===== src/rtl/pc_seq_pkg.sv =====
// Shared encodings for the multicycle PC sequencer: FSM states, decoded
// opcode/funct values and PC-source mux select codes.
package pc_seq_pkg;

    typedef enum logic [2:0] {
        FETCH  = 3'd0,
        DECODE = 3'd1,
        JUMP   = 3'd2,
        BRANCH = 3'd3,
        JREG   = 3'd4,
        EXEC   = 3'd5,
        HALT   = 3'd6
    } state_t;

    localparam logic [5:0] OP_RTYPE = 6'b000000;
    localparam logic [5:0] OP_J     = 6'b000010;
    localparam logic [5:0] OP_JAL   = 6'b000011;
    localparam logic [5:0] OP_BEQ   = 6'b000100;
    localparam logic [5:0] OP_BNE   = 6'b000101;
    localparam logic [5:0] FN_JR    = 6'b001000;

    localparam logic [1:0] SEL_ALU    = 2'b00;
    localparam logic [1:0] SEL_REG    = 2'b01;
    localparam logic [1:0] SEL_CONCAT = 2'b10;

    // Path taken out of DECODE; the halt opcode is a module parameter.
    function automatic state_t decode_next(input logic [5:0] op,
                                           input logic [5:0] fn,
                                           input logic [5:0] halt_op);
        if (op == OP_J || op == OP_JAL)
            return JUMP;
        else if (op == OP_BEQ || op == OP_BNE)
            return BRANCH;
        else if (op == OP_RTYPE && fn == FN_JR)
            return JREG;
        else if (op == halt_op)
            return HALT;
        else
            return EXEC;
    endfunction

endpackage


===== src/rtl/pc_sequencer.sv =====
// Multicycle PC sequencer: steps each instruction through FETCH/DECODE and an
// action state, drives the PC-source select, owns the PC and retire counter.
module pc_sequencer
    import pc_seq_pkg::*;
#(
    parameter logic [31:0] RESET_PC = 32'h0000_0000,
    parameter logic [5:0]  OP_HALT  = 6'b111111
) (
    input  logic        clk,
    input  logic        reset,
    input  logic [5:0]  opcode,
    input  logic [5:0]  funct,
    input  logic        alu_zero,
    input  logic [31:0] next_pc,
    input  logic        imem_valid,
    input  logic        op_done,
    output logic        imem_req,
    output logic [1:0]  sel_pc,
    output logic        pc_write,
    output logic        ir_write,
    output logic [31:0] pc,
    output logic [31:0] retired,
    output logic        halted
);

    state_t      state_reg, state_next;
    logic [31:0] pc_reg;
    logic [31:0] retired_reg;
    logic        retire;

    always_ff @(posedge clk or posedge reset) begin
        if (reset) begin
            state_reg   <= FETCH;
            pc_reg      <= RESET_PC;
            retired_reg <= 32'd0;
        end else begin
            state_reg <= state_next;
            if (pc_write)
                pc_reg <= next_pc;
            if (retire)
                retired_reg <= retired_reg + 32'd1;
        end
    end

    always_comb begin
        state_next = state_reg;
        imem_req   = 1'b0;
        sel_pc     = SEL_ALU;
        pc_write   = 1'b0;
        ir_write   = 1'b0;
        retire     = 1'b0;
        unique case (state_reg)
            FETCH: begin
                imem_req = 1'b1;
                if (imem_valid) begin
                    ir_write   = 1'b1;
                    pc_write   = 1'b1;
                    state_next = DECODE;
                end
            end
            DECODE: state_next = decode_next(opcode, funct, OP_HALT);
            JUMP: begin
                sel_pc     = SEL_CONCAT;
                pc_write   = 1'b1;
                retire     = 1'b1;
                state_next = FETCH;
            end
            BRANCH: begin
                // Target was latched into ALUOut during DECODE.
                sel_pc     = SEL_REG;
                pc_write   = ((opcode == OP_BEQ) &  alu_zero) |
                             ((opcode == OP_BNE) & ~alu_zero);
                retire     = 1'b1;
                state_next = FETCH;
            end
            JREG: begin
                pc_write   = 1'b1;
                retire     = 1'b1;
                state_next = FETCH;
            end
            EXEC: begin
                if (op_done) begin
                    retire     = 1'b1;
                    state_next = FETCH;
                end
            end
            HALT: state_next = HALT;
            default: state_next = FETCH;
        endcase
    end

    assign pc      = pc_reg;
    assign retired = retired_reg;
    assign halted  = (state_reg == HALT);

endmodule


===== config.mk =====
export PLATFORM = asap7
export DESIGN_NAME = pc_sequencer
export DESIGN_NICKNAME = d
export VERILOG_FILES = /design/src/rtl/pc_seq_pkg.sv /design/src/rtl/pc_sequencer.sv
export SDC_FILE = /design/constraint.sdc
export NUM_CORES = 1
export LEC_CHECK = 0
export ABC_AREA = 1
export CAP_MARGIN = 5
export CORE_UTILIZATION = 40
export CORNER = TC
export DETAILED_ROUTE_END_ITERATION = 12
export DONT_BUFFER_PORTS = 1
export HOLD_SLACK_MARGIN = 15.0
export SKIP_LAST_GASP = 1
export SLEW_MARGIN = 20
export SYNTH_ARGS = -nofsm -noshare
export SYNTH_HDL_FRONTEND = slang
export SYNTH_SLANG_ARGS = --single-unit
export TNS_END_PERCENT = 50

===== constraint.sdc =====
# times in ps, capacitances in fF
create_clock -name clk -period 326 [get_ports clk]
set_input_delay 16.3 -clock clk [delete_from_list [all_inputs] [get_ports clk]]
set_output_delay 16.3 -clock clk [all_outputs]
set_load 1 [all_outputs]

==> results of run 1 <==
[routing by layer]
metal,vias to the layer above,share of wire [%],track usage (%)
M6,0,0,0
M2,2311,35,14.9
M4,81,9.5,3.12
M5,0,6.3,3.77
M1,1696,-,-
M7,-,0,0
M3,216,49,14.7
[tightest hold or removal path, cell delays in order]
cell	delay (ps)
OR4x1	17
NAND2x1	11
OAI21x1	11
BUFx2	17
NAND2x1	7
BUFx2	17
[final timing paths]
path,start,endpoint,slack [ps],depth (start not counted)
setup reg to reg,state_reg[1]$_DFFE_PP0P_,pc[12]$_DFFE_PP0P_,10,10
setup / recovery,state_reg[1]$_DFFE_PP0P_,pc[12]$_DFFE_PP0P_,10,10
max in group asynchronous,reset,retired[7]$_DFFE_PP0P_,242,6
min in group asynchronous,reset,pc[26]$_DFFE_PP0P_,29,6
hold / removal,opcode[2],state_reg[1]$_DFFE_PP0P_,18,6
hold reg to reg,pc[20]$_DFFE_PP0P_,pc[20]$_DFFE_PP0P_,56,1
[synth_stat cells, types with 2 or more instances]
| cell | number | area [sq um] |
|---|---|---|
| INVx1 | 82 | 3.59 |
| DFFASRHQNx1 | 67 | 25.4 |
| NOR2x1 | 66 | 5.77 |
| NAND2x1 | 64 | 5.60 |
| OAI21x1 | 39 | 4.55 |
| XOR2x2 | 20 | 3.21 |
| NAND2x2 | 18 | 2.62 |
| AND2x2 | 15 | 1.31 |
| AOI21x1 | 11 | 1.28 |
| NOR3x1 | 10 | 1.60 |
| NAND3x1 | 8 | 1.28 |
| BUFx6f | 6 | 0.875 |
| AND4x1 | 5 | 0.510 |
| NOR2x2 | 5 | 0.729 |
| INVx2 | 4 | 0.233 |
| AO21x1 | 3 | 0.262 |
| BUFx12f | 3 | 0.787 |
| AND3x1 | 2 | 0.175 |
| INVx3 | 2 | 0.146 |
| OR3x1 | 2 | 0.175 |
| OR4x1 | 2 | 0.204 |
[timing repair]
item                                   4_1_cts  5_1_grt
endpoints found under the hold margin      102       21
setup buffers                                0        3
hold buffers                               123       24
setup endpoints to repair                    0        9
[per-stage QoR]
stage                     utilization [%]  setup TNS, ps  cell area (sq um)  std cells  hold slack (ps)
final                                52.7              0               78.4        760             17.9
after global routing                 52.7         -0.138               78.4        760             15.4
after CTS                            51.3              0               76.4        733            -28.2
after detailed placement             44.0              0               65.6        594             21.5
after global placement               44.0              0               65.6        594             21.3
after floorplan                         -              0               63.7        505             20.6
[layout by cell type (no fill, tap or decap), drive strengths merged]
cell type and n:
AND2 15, AND3 2, AND4 5, AO21 3
AOI21 11, AOI22 1, BUF 172, DFFASRHQN 67
INV 91, NAND2 82, NAND3 8, NOR2 71
NOR3 10, OAI21 39, OR2 1, OR3 2
OR4 2, TIEHI 67, XOR2 21
[cells by family after synthesis]
| family | after synthesis | synth area share, % |
|---|---|---|
| other cells | 1 | 0.0719 |
| flops | 67 | 41.7 |
| buf+inv | 98 | 9.37 |
| simple gates | 198 | 33.0 |
| compound gates | 54 | 10.3 |
| xor+xnor | 21 | 5.56 |
[area by class of cell]
type / count / area [sq um] / share of cell area (%)
multi-input cells: 273 / 29.7 / 37.9
flip-flops and latches: 67 / 25.4 / 32.4
repair buffers: 159 / 12.1 / 15.4
inverters: 88 / 3.98 / 5.07
tie cells: 67 / 2.93 / 3.74
well taps: 90 / 2.62 / 3.35
clock buffers: 13 / 1.44 / 1.84
clock inverters: 3 / 0.248 / 0.316
[power by group through the flow]
stage,sequential [uW],clock (uW),combinational [uW]
finish,398,173,549
detailed placement,406,0,420
global route,403,185,580
CTS,399,176,533
floorplan,398,0,422
global placement,404,0,414
==> impl_results.html, run 1 <==
<table>
<tr><th>Metric</th><th>Value</th></tr>
<tr><th colspan="2">Synth</th></tr>
<tr><td>Number of storage elements in the synthesis netlist</td><td>67</td></tr>
<tr><td>Mapped Area</td><td>around 60 sq um</td></tr>
<tr><td>Post-synthesis average cell area</td><td>roughly 0.14 sq um</td></tr>
<tr><td>Syn. warnings</td><td>1</td></tr>
<tr><td>Syn Inst Count</td><td>around 440</td></tr>
<tr><td>Count of distinct cell types in the synthesized netlist</td><td>26</td></tr>
<tr><td>Share of flip-flops with an asynchronous set or reset after synthesis</td><td>between 90% and 100%</td></tr>
<tr><td>Sequential share of the synthesized area</td><td>roughly two fifths</td></tr>
<tr><td>Top FF cell, synth</td><td>DFFASRHQNx1</td></tr>
<tr><th colspan="2">Routing</th></tr>
<tr><td>Wire length on M2</td><td>433 um</td></tr>
<tr><td>Total length of routed M3 wires</td><td>between 600 and 700 um</td></tr>
<tr><td>Total Wirelength</td><td>around 1200 um</td></tr>
<tr><td>Detail Route M4 WL</td><td>117 um</td></tr>
<tr><td>Via count normalized by instance count</td><td>5.66</td></tr>
<tr><td>Antenna Nets Post-Route</td><td>0</td></tr>
<tr><td>Starting DRC count in detailed routing</td><td>67</td></tr>
<tr><td>Length of the first detailed-routing pass in iterations</td><td>4</td></tr>
<tr><td>Routed vias</td><td>4304</td></tr>
<tr><td>Post-route DRC</td><td>0</td></tr>
<tr><td>Wirelength per Cell</td><td>1.62 um</td></tr>
<tr><th colspan="2">Worst setup path</th></tr>
<tr><td>Type of element capturing the critical path</td><td>register</td></tr>
<tr><td>Most frequent CP cell</td><td>OAI21x1</td></tr>
<tr><td>Kind of critical path</td><td>register to register</td></tr>
<tr><td>Buffers and inverters on the worst path</td><td>4</td></tr>
<tr><td>Worst-path cell chain</td><td>INVx2 &gt; NAND2x1 &gt; OAI21x1 &gt; NOR2x2 &gt; OAI21x1 &gt; BUFx10 &gt; NAND2x2 &gt; BUFx2 &gt; OAI21x1 &gt; BUFx2</td></tr>
<tr><td>Worst EP required</td><td>372 ps</td></tr>
<tr><td>Slowest Stage Delay on Critical Path</td><td>80 ps</td></tr>
<tr><td>Cell family with most CP delay</td><td>buffers and inverters</td></tr>
<tr><td>Peak fanout along the critical path</td><td>19</td></tr>
<tr><td>Slowest cell on the critical path</td><td>DFFASRHQNx1</td></tr>
<tr><td>Crit start category</td><td>register</td></tr>
<tr><td>Critical path data arrival time</td><td>362 ps</td></tr>
<tr><th colspan="2">Global route</th></tr>
<tr><td>GRT Total Usage</td><td>under 10%</td></tr>
<tr><td>Number of global-route vias before repair</td><td>4151</td></tr>
<tr><td>Wire length of the first global-routing pass</td><td>1960 um</td></tr>
<tr><td>GRT overflow</td><td>0</td></tr>
<tr><td>Largest net degree at the start of global routing</td><td>68</td></tr>
<tr><th colspan="2">STA</th></tr>
<tr><td>Final setup vio count</td><td>0</td></tr>
<tr><td>Count of endpoints failing hold in the final timing report</td><td>0</td></tr>
<tr><td>Final cycle utilization of the critical path</td><td>between 90% and 100%</td></tr>
<tr><td>Smallest setup slack after layout</td><td>between 10 and 15 ps</td></tr>
<tr><td>Highest attainable clock frequency</td><td>3.17 GHz</td></tr>
<tr><td>Transition at the pin with the smallest max-transition slack</td><td>~140 ps</td></tr>
<tr><td>Worst slew slack as a fraction of its limit</td><td>56.3%</td></tr>
<tr><td>Pins over their slew limit</td><td>0</td></tr>
<tr><td>Final min period</td><td>316 ps</td></tr>
<tr><td>Max Clock Skew</td><td>3.82 ps</td></tr>
<tr><th colspan="2">Floorplan</th></tr>
<tr><td>Count of standard-cell rows</td><td>45</td></tr>
<tr><td>Placeable core region</td><td>149 sq um</td></tr>
<tr><td>Vert. Die Dim</td><td>14.3 um</td></tr>
<tr><td>Full die area</td><td>205 sq um</td></tr>
<tr><td>Starting Density</td><td>40.9%</td></tr>
<tr><td>Floorplan die width</td><td>14.3 um</td></tr>
<tr><td>Boundary Pins</td><td>between 100 and 150</td></tr>
<tr><th colspan="2">Power and ir drop</th></tr>
<tr><td>Power Total</td><td>1120 uW</td></tr>
<tr><td>Switching part of the total power</td><td>between 40% and 50%</td></tr>
<tr><td>Switching power summed over all nets</td><td>approximately 470 uW</td></tr>
<tr><td>Logic gate share of total power</td><td>49.0%</td></tr>
<tr><td>Worst IR Drop VDD</td><td>6430 uV</td></tr>
<tr><td>Static leakage</td><td>0.0575 uW</td></tr>
<tr><td>Power per Cell Area</td><td>about 14000 nW/um^2</td></tr>
<tr><td>Internal power</td><td>646 uW</td></tr>
<tr><td>Proportion of power drawn by the clock network</td><td>between 10% and 20%</td></tr>
<tr><td>Fraction of power consumed by sequential logic</td><td>about 36%</td></tr>
<tr><th colspan="2">Status</th></tr>
<tr><td>Status</td><td>completed</td></tr>
<tr><th colspan="2">Clock tree</th></tr>
<tr><td>TritonCTS clock tree</td><td>built</td></tr>
<tr><td>CTS sink count</td><td>67</td></tr>
<tr><td>Clock transition at path regs</td><td>21 ps</td></tr>
<tr><td>Cell at the root of the clock tree</td><td>BUFx4</td></tr>
<tr><td>CTS H-tree lvls</td><td>3</td></tr>
<tr><td>Buffer levels on the longest clock path</td><td>2</td></tr>
<tr><td>Clock latency at the later pin of the worst-skew pair</td><td>between 60 and 70 ps</td></tr>
<tr><td>Inserted Clock Buffers</td><td>9</td></tr>
<tr><th colspan="2">Place</th></tr>
<tr><td>Half-perimeter wire length of the detailed placement result</td><td>879 um</td></tr>
<tr><td>Routability cong.</td><td>0.546</td></tr>
<tr><td>Place WS</td><td>21.8 ps</td></tr>
<tr><td>Count of input and output buffers</td><td>0</td></tr>
<tr><th colspan="2">Final layout</th></tr>
<tr><td>Final #Nets</td><td>714</td></tr>
<tr><td>Layout overhead on the synthesized area</td><td>28.9%</td></tr>
<tr><td>Fill cells</td><td>about 760</td></tr>
<tr><td>Number of diodes</td><td>0</td></tr>
<tr><td>Fraction of final layout cells with drive strength greater than 1</td><td>36.1%</td></tr>
<tr><th colspan="2">Min path</th></tr>
<tr><td>Hold Path Class</td><td>primary input to register</td></tr>
<tr><th colspan="2">Job</th></tr>
<tr><td>MaxCap Viol Count</td><td>0</td></tr>
</table>
No activity file was read; power rests on OpenSTA's default activity.
==> inputs of run 2 (changes only) <==
CORE_MARGIN = 2   (was not set)
CORE_UTILIZATION = 45   (was 40)
==> run 2 against run 1 <==
- global-route usage fell by 0.64 points
- maximum frequency decreased by 1.4%
- clock skew grew 0.17 ps
- core utilization is 6.9 points higher
- via count grew 2.8%
- setup slack worse by 4.3 ps
- clock power up 8%
- sequential cell count is the same
==> impl_results.html, run 2 (same netlist as run 1, synthesis figures left out) <==
<table>
<tr><th>Metric</th><th>Value</th></tr>
<tr><th colspan="2">Routing</th></tr>
<tr><td>Starting DRC count in detailed routing</td><td>85</td></tr>
<tr><td>Post-route DRC</td><td>0</td></tr>
<tr><td>Routed vias</td><td>4426</td></tr>
<tr><td>Wirelength per Cell</td><td>~1.8 um</td></tr>
<tr><td>Antenna Nets Post-Route</td><td>0</td></tr>
<tr><td>Via count normalized by instance count</td><td>5.90</td></tr>
<tr><td>Length of the first detailed-routing pass in iterations</td><td>4</td></tr>
<tr><td>Total Wirelength</td><td>between 1000 and 1500 um</td></tr>
<tr><th colspan="2">Final layout</th></tr>
<tr><td>Final instance count without filler cells</td><td>750</td></tr>
<tr><td>Fill cells</td><td>between 600 and 700</td></tr>
<tr><td>Most common cell after layout, fill and taps aside</td><td>BUFx2</td></tr>
<tr><td>Number of diodes</td><td>0</td></tr>
<tr><td>Fraction of final layout cells with drive strength greater than 1</td><td>35.7%</td></tr>
<tr><td>Final #Nets</td><td>710</td></tr>
<tr><td>Commonest cells after routing, fill and taps aside</td><td>BUFx2 (149), INVx1 (81), DFFASRHQNx1 (67), TIEHIx1 (67), NOR2x1 (66)</td></tr>
<tr><td>Layout overhead on the synthesized area</td><td>28.4%</td></tr>
<tr><th colspan="2">STA</th></tr>
<tr><td>Final setup vio count</td><td>0</td></tr>
<tr><td>Final min period</td><td>320 ps</td></tr>
<tr><td>Worst slew slack as a fraction of its limit</td><td>about three fifths</td></tr>
<tr><td>Sum of negative setup slack</td><td>0 ps</td></tr>
<tr><td>Transition at the pin with the smallest max-transition slack</td><td>128 ps</td></tr>
<tr><td>Pins over their slew limit</td><td>0</td></tr>
<tr><td>Highest attainable clock frequency</td><td>3.12 GHz</td></tr>
<tr><td>Worst hold slack across all endpoints</td><td>20.7 ps</td></tr>
<tr><td>Count of endpoints failing hold in the final timing report</td><td>0</td></tr>
<tr><td>Final cycle utilization of the critical path</td><td>98.2%</td></tr>
<tr><td>RSZ-0062 raised after global routing</td><td>yes</td></tr>
<tr><td>Max Clock Skew</td><td>3.99 ps</td></tr>
<tr><td>Smallest setup slack after layout</td><td>5.83 ps</td></tr>
<tr><th colspan="2">Power and ir drop</th></tr>
<tr><td>Static leakage</td><td>0.0574 uW</td></tr>
<tr><td>Power Total</td><td>around 1100 uW</td></tr>
<tr><td>Power per Cell Area</td><td>about 15000 nW/um^2</td></tr>
<tr><td>Worst IR Drop VDD</td><td>5640 uV</td></tr>
<tr><th colspan="2">Worst setup path</th></tr>
<tr><td>Type of element capturing the critical path</td><td>register</td></tr>
<tr><td>Critical path data arrival time</td><td>367 ps</td></tr>
<tr><td>Reg2Reg Launch Point</td><td>state_reg[2]$_DFFE_PP0P_</td></tr>
<tr><td>Buffers and inverters on the worst path</td><td>4</td></tr>
<tr><td>Capture point of the worst reg-to-reg path</td><td>pc[2]$_DFFE_PP0P_</td></tr>
<tr><td>Register-to-Register Setup Slack</td><td>6 ps</td></tr>
<tr><td>Worst-path cell chain</td><td>AND3x2 &gt; NAND2x2 &gt; INVx3 &gt; NOR2x2 &gt; OAI21x1 &gt; BUFx12 &gt; NAND2x2 &gt; BUFx2 &gt; OAI21x1 &gt; BUFx2</td></tr>
<tr><td>Slowest cell on the critical path</td><td>DFFASRHQNx1</td></tr>
<tr><td>Peak fanout along the critical path</td><td>30</td></tr>
<tr><td>Worst EP required</td><td>373 ps</td></tr>
<tr><td>Kind of critical path</td><td>register to register</td></tr>
<tr><td>Crit start category</td><td>register</td></tr>
<tr><td>R2r worst-path depth</td><td>10</td></tr>
<tr><td>Slowest Stage Delay on Critical Path</td><td>80 ps</td></tr>
<tr><td>Cell family with most CP delay</td><td>buffers and inverters</td></tr>
<tr><th colspan="2">Global route</th></tr>
<tr><td>GRT overflow</td><td>0</td></tr>
<tr><td>Grt M3 use</td><td>13.6%</td></tr>
<tr><td>Busiest layer in global routing</td><td>M3</td></tr>
<tr><td>Largest net degree at the start of global routing</td><td>40</td></tr>
<tr><td>Global routing M2 resource utilization</td><td>13.5%</td></tr>
<tr><td>Global-route M4 utilization</td><td>under 10%</td></tr>
<tr><td>Wire length of the first global-routing pass</td><td>2120 um</td></tr>
<tr><td>Number of global-route vias before repair</td><td>approximately 4200</td></tr>
<tr><td>GRT Total Usage</td><td>6.79%</td></tr>
<tr><th colspan="2">Min path</th></tr>
<tr><td>Hold depth</td><td>5</td></tr>
<tr><td>Worst Hold Launch</td><td>opcode[0]</td></tr>
<tr><td>Hold Path Class</td><td>primary input to register</td></tr>
<tr><td>Hold endpoint</td><td>state_reg[0]$_DFFE_PP0P_</td></tr>
<tr><th colspan="2">Clock tree</th></tr>
<tr><td>TritonCTS clock tree</td><td>built</td></tr>
<tr><td>Buffer levels on the longest clock path</td><td>2</td></tr>
<tr><td>Inserted Clock Buffers</td><td>9</td></tr>
<tr><td>Clock latency at the later pin of the worst-skew pair</td><td>63 ps</td></tr>
<tr><td>Clock transition at path regs</td><td>22 ps</td></tr>
<tr><td>CTS sink count</td><td>67</td></tr>
<tr><td>Cell at the root of the clock tree</td><td>BUFx4</td></tr>
<tr><td>CTS H-tree lvls</td><td>3</td></tr>
<tr><th colspan="2">Floorplan</th></tr>
<tr><td>Starting Density</td><td>46.4%</td></tr>
<tr><td>Vert. Die Dim</td><td>15.6 um</td></tr>
<tr><td>Full die area</td><td>244 sq um</td></tr>
<tr><td>Count of standard-cell rows</td><td>42</td></tr>
<tr><td>Floorplan die width</td><td>15.6 um</td></tr>
<tr><td>Boundary Pins</td><td>119</td></tr>
<tr><td>Placeable core region</td><td>~130 sq um</td></tr>
<tr><th colspan="2">Status</th></tr>
<tr><td>Status</td><td>completed</td></tr>
<tr><th colspan="2">Place</th></tr>
<tr><td>Count of input and output buffers</td><td>0</td></tr>
<tr><td>Post-placement cell count</td><td>about 590</td></tr>
<tr><td>Routability cong.</td><td>0.542</td></tr>
<tr><td>Place WS</td><td>12.5 ps</td></tr>
<tr><td>Half-perimeter wire length of the detailed placement result</td><td>999 um</td></tr>
<tr><th colspan="2">Job</th></tr>
<tr><td>MaxCap Viol Count</td><td>0</td></tr>
</table>
run 2: changes by cell type in the layout (fill, tap and decap cells not counted):
cell / delta
INVx3: -1
BUFx2: +1
BUFx10: +2
BUFx8: -2
BUFx12: +1
BUFx3: -5
run 2: per-stage QoR:
step / utilization, % / instance area, sq um
after global placement: 49.9 / 65.4
final: 59.6 / 78.1
after floorplan: - / 63.7
after global routing: 59.6 / 78.1
after detailed placement: 49.9 / 65.4
after CTS: 58.1 / 76.1
run 2: how the worst max path moves through the flow:
stage                                   startpoint                 endpoint  slack (ps)  cells past startpoint
after detailed placement  state_reg[2]$_DFFE_PP0P_  retired[19]$_DFFE_PP0P_          12                      7
after floorplan           state_reg[1]$_DFFE_PP0P_   retired[9]$_DFFE_PP0P_          52                      7
after CTS                 state_reg[2]$_DFFE_PP0P_        pc[2]$_DFFE_PP0P_           2                     10
after global routing      state_reg[2]$_DFFE_PP0P_                 pc_write          -2                      6
final                     state_reg[2]$_DFFE_PP0P_        pc[2]$_DFFE_PP0P_           6                     10
after global placement    state_reg[2]$_DFFE_PP0P_  retired[19]$_DFFE_PP0P_          18                      7
run 2: cell type report:
type / count / area, sq um / area share, %
Clock buffer: 14 / 1.68 / 2.15
Clock inverter: 2 / 0.175 / 0.224
Inverter: 88 / 3.98 / 5.10
Multi-Input combinational cell: 273 / 29.7 / 38.0
Sequential cell: 67 / 25.4 / 32.5
Tap cell: 84 / 2.45 / 3.14
Tie cell: 67 / 2.93 / 3.75
Timing Repair Buffer: 155 / 11.8 / 15.1
run 2: where the power goes:
group | switching (uW) | leakage, uW | internal (uW)
Combinational | 317 | 0.0432 | 233
Clock | 89.3 | 0.00234 | 96.9
Sequential | 70.3 | 0.0119 | 329
run 2: tightest hold or removal path: cells and delay by family:
kind | cells | cell delay, ps
compound gates | 2 | 22
buf+inv | 1 | 16
simple gates | 2 | 27
run 2: routing by layer:
layer  routed length [um]  part of all wire, %  vias to the layer above
M1                      -                    -                     1688
M2                    483                   35                     2385
M3                    666                   48                      274
M4                    155                   11                       79
M5                     75                  5.4                        0
M6                      0                    0                        0
M7                      0                    0                        -
run 2: what timing repair did:
item / 4_1_cts / 5_1_grt
setup buffers: 0 / 1
resized for setup: 0 / 3
setup endpoints to repair: 0 / 22
hold endpoints to repair: 64 / 22
hold buffers: 122 / 25
==> inputs of run 3 (changes only) <==
==> constraint.sdc (replaced) <==
# times in ps, capacitances in fF
create_clock -name clk -period 326 [get_ports clk]
set_input_delay 65.2 -clock clk [delete_from_list [all_inputs] [get_ports clk]]
set_output_delay 65.2 -clock clk [all_outputs]
set_load 1 [all_outputs]
==> run 3 against run 2 <==
- the run now ends with setup timing unresolved
- combinational power decreased by 11%
- core utilization down 4.8 points
- count of clock-buffer cells in the layout shrank 2
- sequential share of layout area increased by 2.9 points
- sequential power decreased by 2%
- wire length is 9.3% lower
- clock power hardly changed
- maximum frequency is 4.3% lower
- critical path type is now register to primary output
- first-iteration DRC count down 28%
==> impl_results.html, run 3 (same netlist as run 1, synthesis figures left out) <==
<table>
<tr><th>Metric</th><th>Value</th></tr>
<tr><th colspan="2">Status</th></tr>
<tr><td>Status</td><td>finished with violations</td></tr>
<tr><td>Failing checks</td><td>setup timing</td></tr>
<tr><th colspan="2">Floorplan</th></tr>
<tr><td>Count of standard-cell rows</td><td>42</td></tr>
<tr><td>Full die area</td><td>roughly 240 sq um</td></tr>
<tr><td>Placeable core region</td><td>131 sq um</td></tr>
<tr><td>Starting Density</td><td>46.4%</td></tr>
<tr><td>Boundary Pins</td><td>119</td></tr>
<tr><td>Floorplan die width</td><td>15.6 um</td></tr>
<tr><td>Vert. Die Dim</td><td>15.6 um</td></tr>
<tr><th colspan="2">STA</th></tr>
<tr><td>RSZ-0062 raised after global routing</td><td>yes</td></tr>
<tr><td>Final cycle utilization of the critical path</td><td>103%</td></tr>
<tr><td>Pins over their slew limit</td><td>0</td></tr>
<tr><td>Count of endpoints failing hold in the final timing report</td><td>0</td></tr>
<tr><td>Transition at the pin with the smallest max-transition slack</td><td>between 100 and 150 ps</td></tr>
<tr><td>Max Clock Skew</td><td>between 4 and 5 ps</td></tr>
<tr><td>Highest attainable clock frequency</td><td>about 3.0 GHz</td></tr>
<tr><td>Smallest setup slack after layout</td><td>-8.50 ps</td></tr>
<tr><td>Final setup vio count</td><td>1</td></tr>
<tr><td>Worst slew slack as a fraction of its limit</td><td>60.0%</td></tr>
<tr><td>Final min period</td><td>334 ps</td></tr>
<tr><th colspan="2">Global route</th></tr>
<tr><td>Wire length of the first global-routing pass</td><td>1970 um</td></tr>
<tr><td>Largest net degree at the start of global routing</td><td>slightly above 40</td></tr>
<tr><td>Number of global-route vias before repair</td><td>approximately 3700</td></tr>
<tr><td>GRT Total Usage</td><td>6.38%</td></tr>
<tr><td>GRT overflow</td><td>0</td></tr>
<tr><th colspan="2">Clock tree</th></tr>
<tr><td>Cell at the root of the clock tree</td><td>BUFx4</td></tr>
<tr><td>CTS H-tree lvls</td><td>3</td></tr>
<tr><td>Clock transition at path regs</td><td>23 ps</td></tr>
<tr><td>Buffer levels on the longest clock path</td><td>2</td></tr>
<tr><td>CTS sink count</td><td>67</td></tr>
<tr><td>TritonCTS clock tree</td><td>built</td></tr>
<tr><td>Clock latency at the later pin of the worst-skew pair</td><td>64 ps</td></tr>
<tr><td>Inserted Clock Buffers</td><td>9</td></tr>
<tr><th colspan="2">Routing</th></tr>
<tr><td>Length of the first detailed-routing pass in iterations</td><td>3</td></tr>
<tr><td>Via count normalized by instance count</td><td>between 6 and 7</td></tr>
<tr><td>Post-route DRC</td><td>0</td></tr>
<tr><td>Total Wirelength</td><td>1250 um</td></tr>
<tr><td>Routed vias</td><td>just under 4000</td></tr>
<tr><td>Antenna Nets Post-Route</td><td>0</td></tr>
<tr><td>Wirelength per Cell</td><td>approximately 1.9 um</td></tr>
<tr><td>Starting DRC count in detailed routing</td><td>around 60</td></tr>
<tr><th colspan="2">Place</th></tr>
<tr><td>Routability cong.</td><td>0.559</td></tr>
<tr><td>Post-placement cell count</td><td>around 600</td></tr>
<tr><td>Count of input and output buffers</td><td>0</td></tr>
<tr><td>Half-perimeter wire length of the detailed placement result</td><td>about 1000 um</td></tr>
<tr><th colspan="2">Final layout</th></tr>
<tr><td>Multi-input gate area</td><td>30.0 sq um</td></tr>
<tr><td>Fraction of final layout cells with drive strength greater than 1</td><td>25.3%</td></tr>
<tr><td>Final #Nets</td><td>614</td></tr>
<tr><td>Most common cell after layout, fill and taps aside</td><td>INVx1</td></tr>
<tr><td>Final instance count without filler cells</td><td>654</td></tr>
<tr><td>Core occupancy in the finished layout</td><td>54.8%</td></tr>
<tr><td>Fill cells</td><td>733</td></tr>
<tr><td>Commonest cells after routing, fill and taps aside</td><td>INVx1 (81), DFFASRHQNx1 (67), TIEHIx1 (67), NOR2x1 (66), NAND2x1 (63)</td></tr>
<tr><td>FF+latch area</td><td>roughly 25 sq um</td></tr>
<tr><td>Number of diodes</td><td>0</td></tr>
<tr><td>Layout overhead on the synthesized area</td><td>18.0%</td></tr>
<tr><th colspan="2">Power and ir drop</th></tr>
<tr><td>Worst IR Drop VDD</td><td>5690 uV</td></tr>
<tr><td>Power per Cell Area</td><td>14900 nW/um^2</td></tr>
<tr><td>Static leakage</td><td>between 0.05 and 0.06 uW</td></tr>
<tr><th colspan="2">Job</th></tr>
<tr><td>MaxCap Viol Count</td><td>0</td></tr>
<tr><th colspan="2">Worst setup path</th></tr>
<tr><td>Crit start category</td><td>register</td></tr>
<tr><td>Peak fanout along the critical path</td><td>6</td></tr>
<tr><td>Critical path data arrival time</td><td>roughly 270 ps</td></tr>
<tr><td>Worst EP required</td><td>261 ps</td></tr>
<tr><td>Kind of critical path</td><td>register to primary output</td></tr>
<tr><td>Type of element capturing the critical path</td><td>primary output</td></tr>
<tr><th colspan="2">Min path</th></tr>
<tr><td>Hold Path Class</td><td>primary input to register</td></tr>
</table>
-- run 3: cell type report --
type                       count  area share [%]
multi-input combinational    273            41.8
sequential                    67            35.4
timing repair buffer          59            7.17
inverter                      88            5.55
tie                           67            4.08
tap                           84            3.41
clock buffer                  12            2.09
clock inverter                 4           0.508
-- run 3: stage by stage --
stage / area, sq um / worst slack (ps) / TNS [ps] / total power (uW) / hold slack [ps]
after detailed placement: 65.4 / 10.4 / 0 / 828 / 56.4
after CTS: 71.3 / -10.4 / -10.4 / 1060 / 16.2
after global routing: 71.8 / -20.7 / -20.7 / 1120 / 15.0
after global placement: 65.4 / 20.9 / 0 / 821 / 55.9
final: 71.8 / -8.50 / -8.50 / 1070 / 20.5
after floorplan: 63.7 / 37.0 / 0 / 820 / 54.7
-- run 3: per-layer routing --
metal	wire length [um]	global-route usage [%]	up-vias
M3	572	11.9	215
M1	-	-	1495
M6	0	0	0
M2	449	12.6	2140
M5	73	3.04	0
M4	155	4.00	82
M7	0	0	-
-- run 3: timing repair --
action / CTS / global route
hold endpoints to repair: 61 / 1
hold buffers: 36 / 1
endpoints found under the setup margin: 1 / 8
pin swaps: 4 / 1
setup buffers: 9 / 4
resized for setup: 5 / 1
gates cloned: 2 / 0
-- run 3: worst max-delay path: stages, from the launching register on --
cell,delay (ps)
DFFASRHQNx1,81
AND3x4,41
NAND2x2,13
INVx3,10
NOR2x2,12
OAI21x1,16
BUFx10,29
-- run 3: path summary, 6_finish.rpt --
kind / slack, ps / startpoint / to / cells past startpoint
setup / recovery: -8 / state_reg[1]$_DFFE_PP0P_ / pc_write / 6
hold / removal: 21 / next_pc[19] / pc[19]$_DFFE_PP0P_ / 3
setup reg to reg: 19 / state_reg[1]$_DFFE_PP0P_ / retired[11]$_DFFE_PP0P_ / 8
hold reg to reg: 55 / pc[10]$_DFFE_PP0P_ / pc[10]$_DFFE_PP0P_ / 1
max in group asynchronous: 190 / reset / retired[28]$_DFFE_PP0P_ / 3
min in group asynchronous: 25 / reset / state_reg[0]$_DFFE_PP0P_ / 2
-- run 3: power by group --
group / switching, uW / total, uW / internal (uW)
clock: 93.3 / 185 / 91.5
combinational: 304 / 490 / 186
sequential: 64.9 / 394 / 329
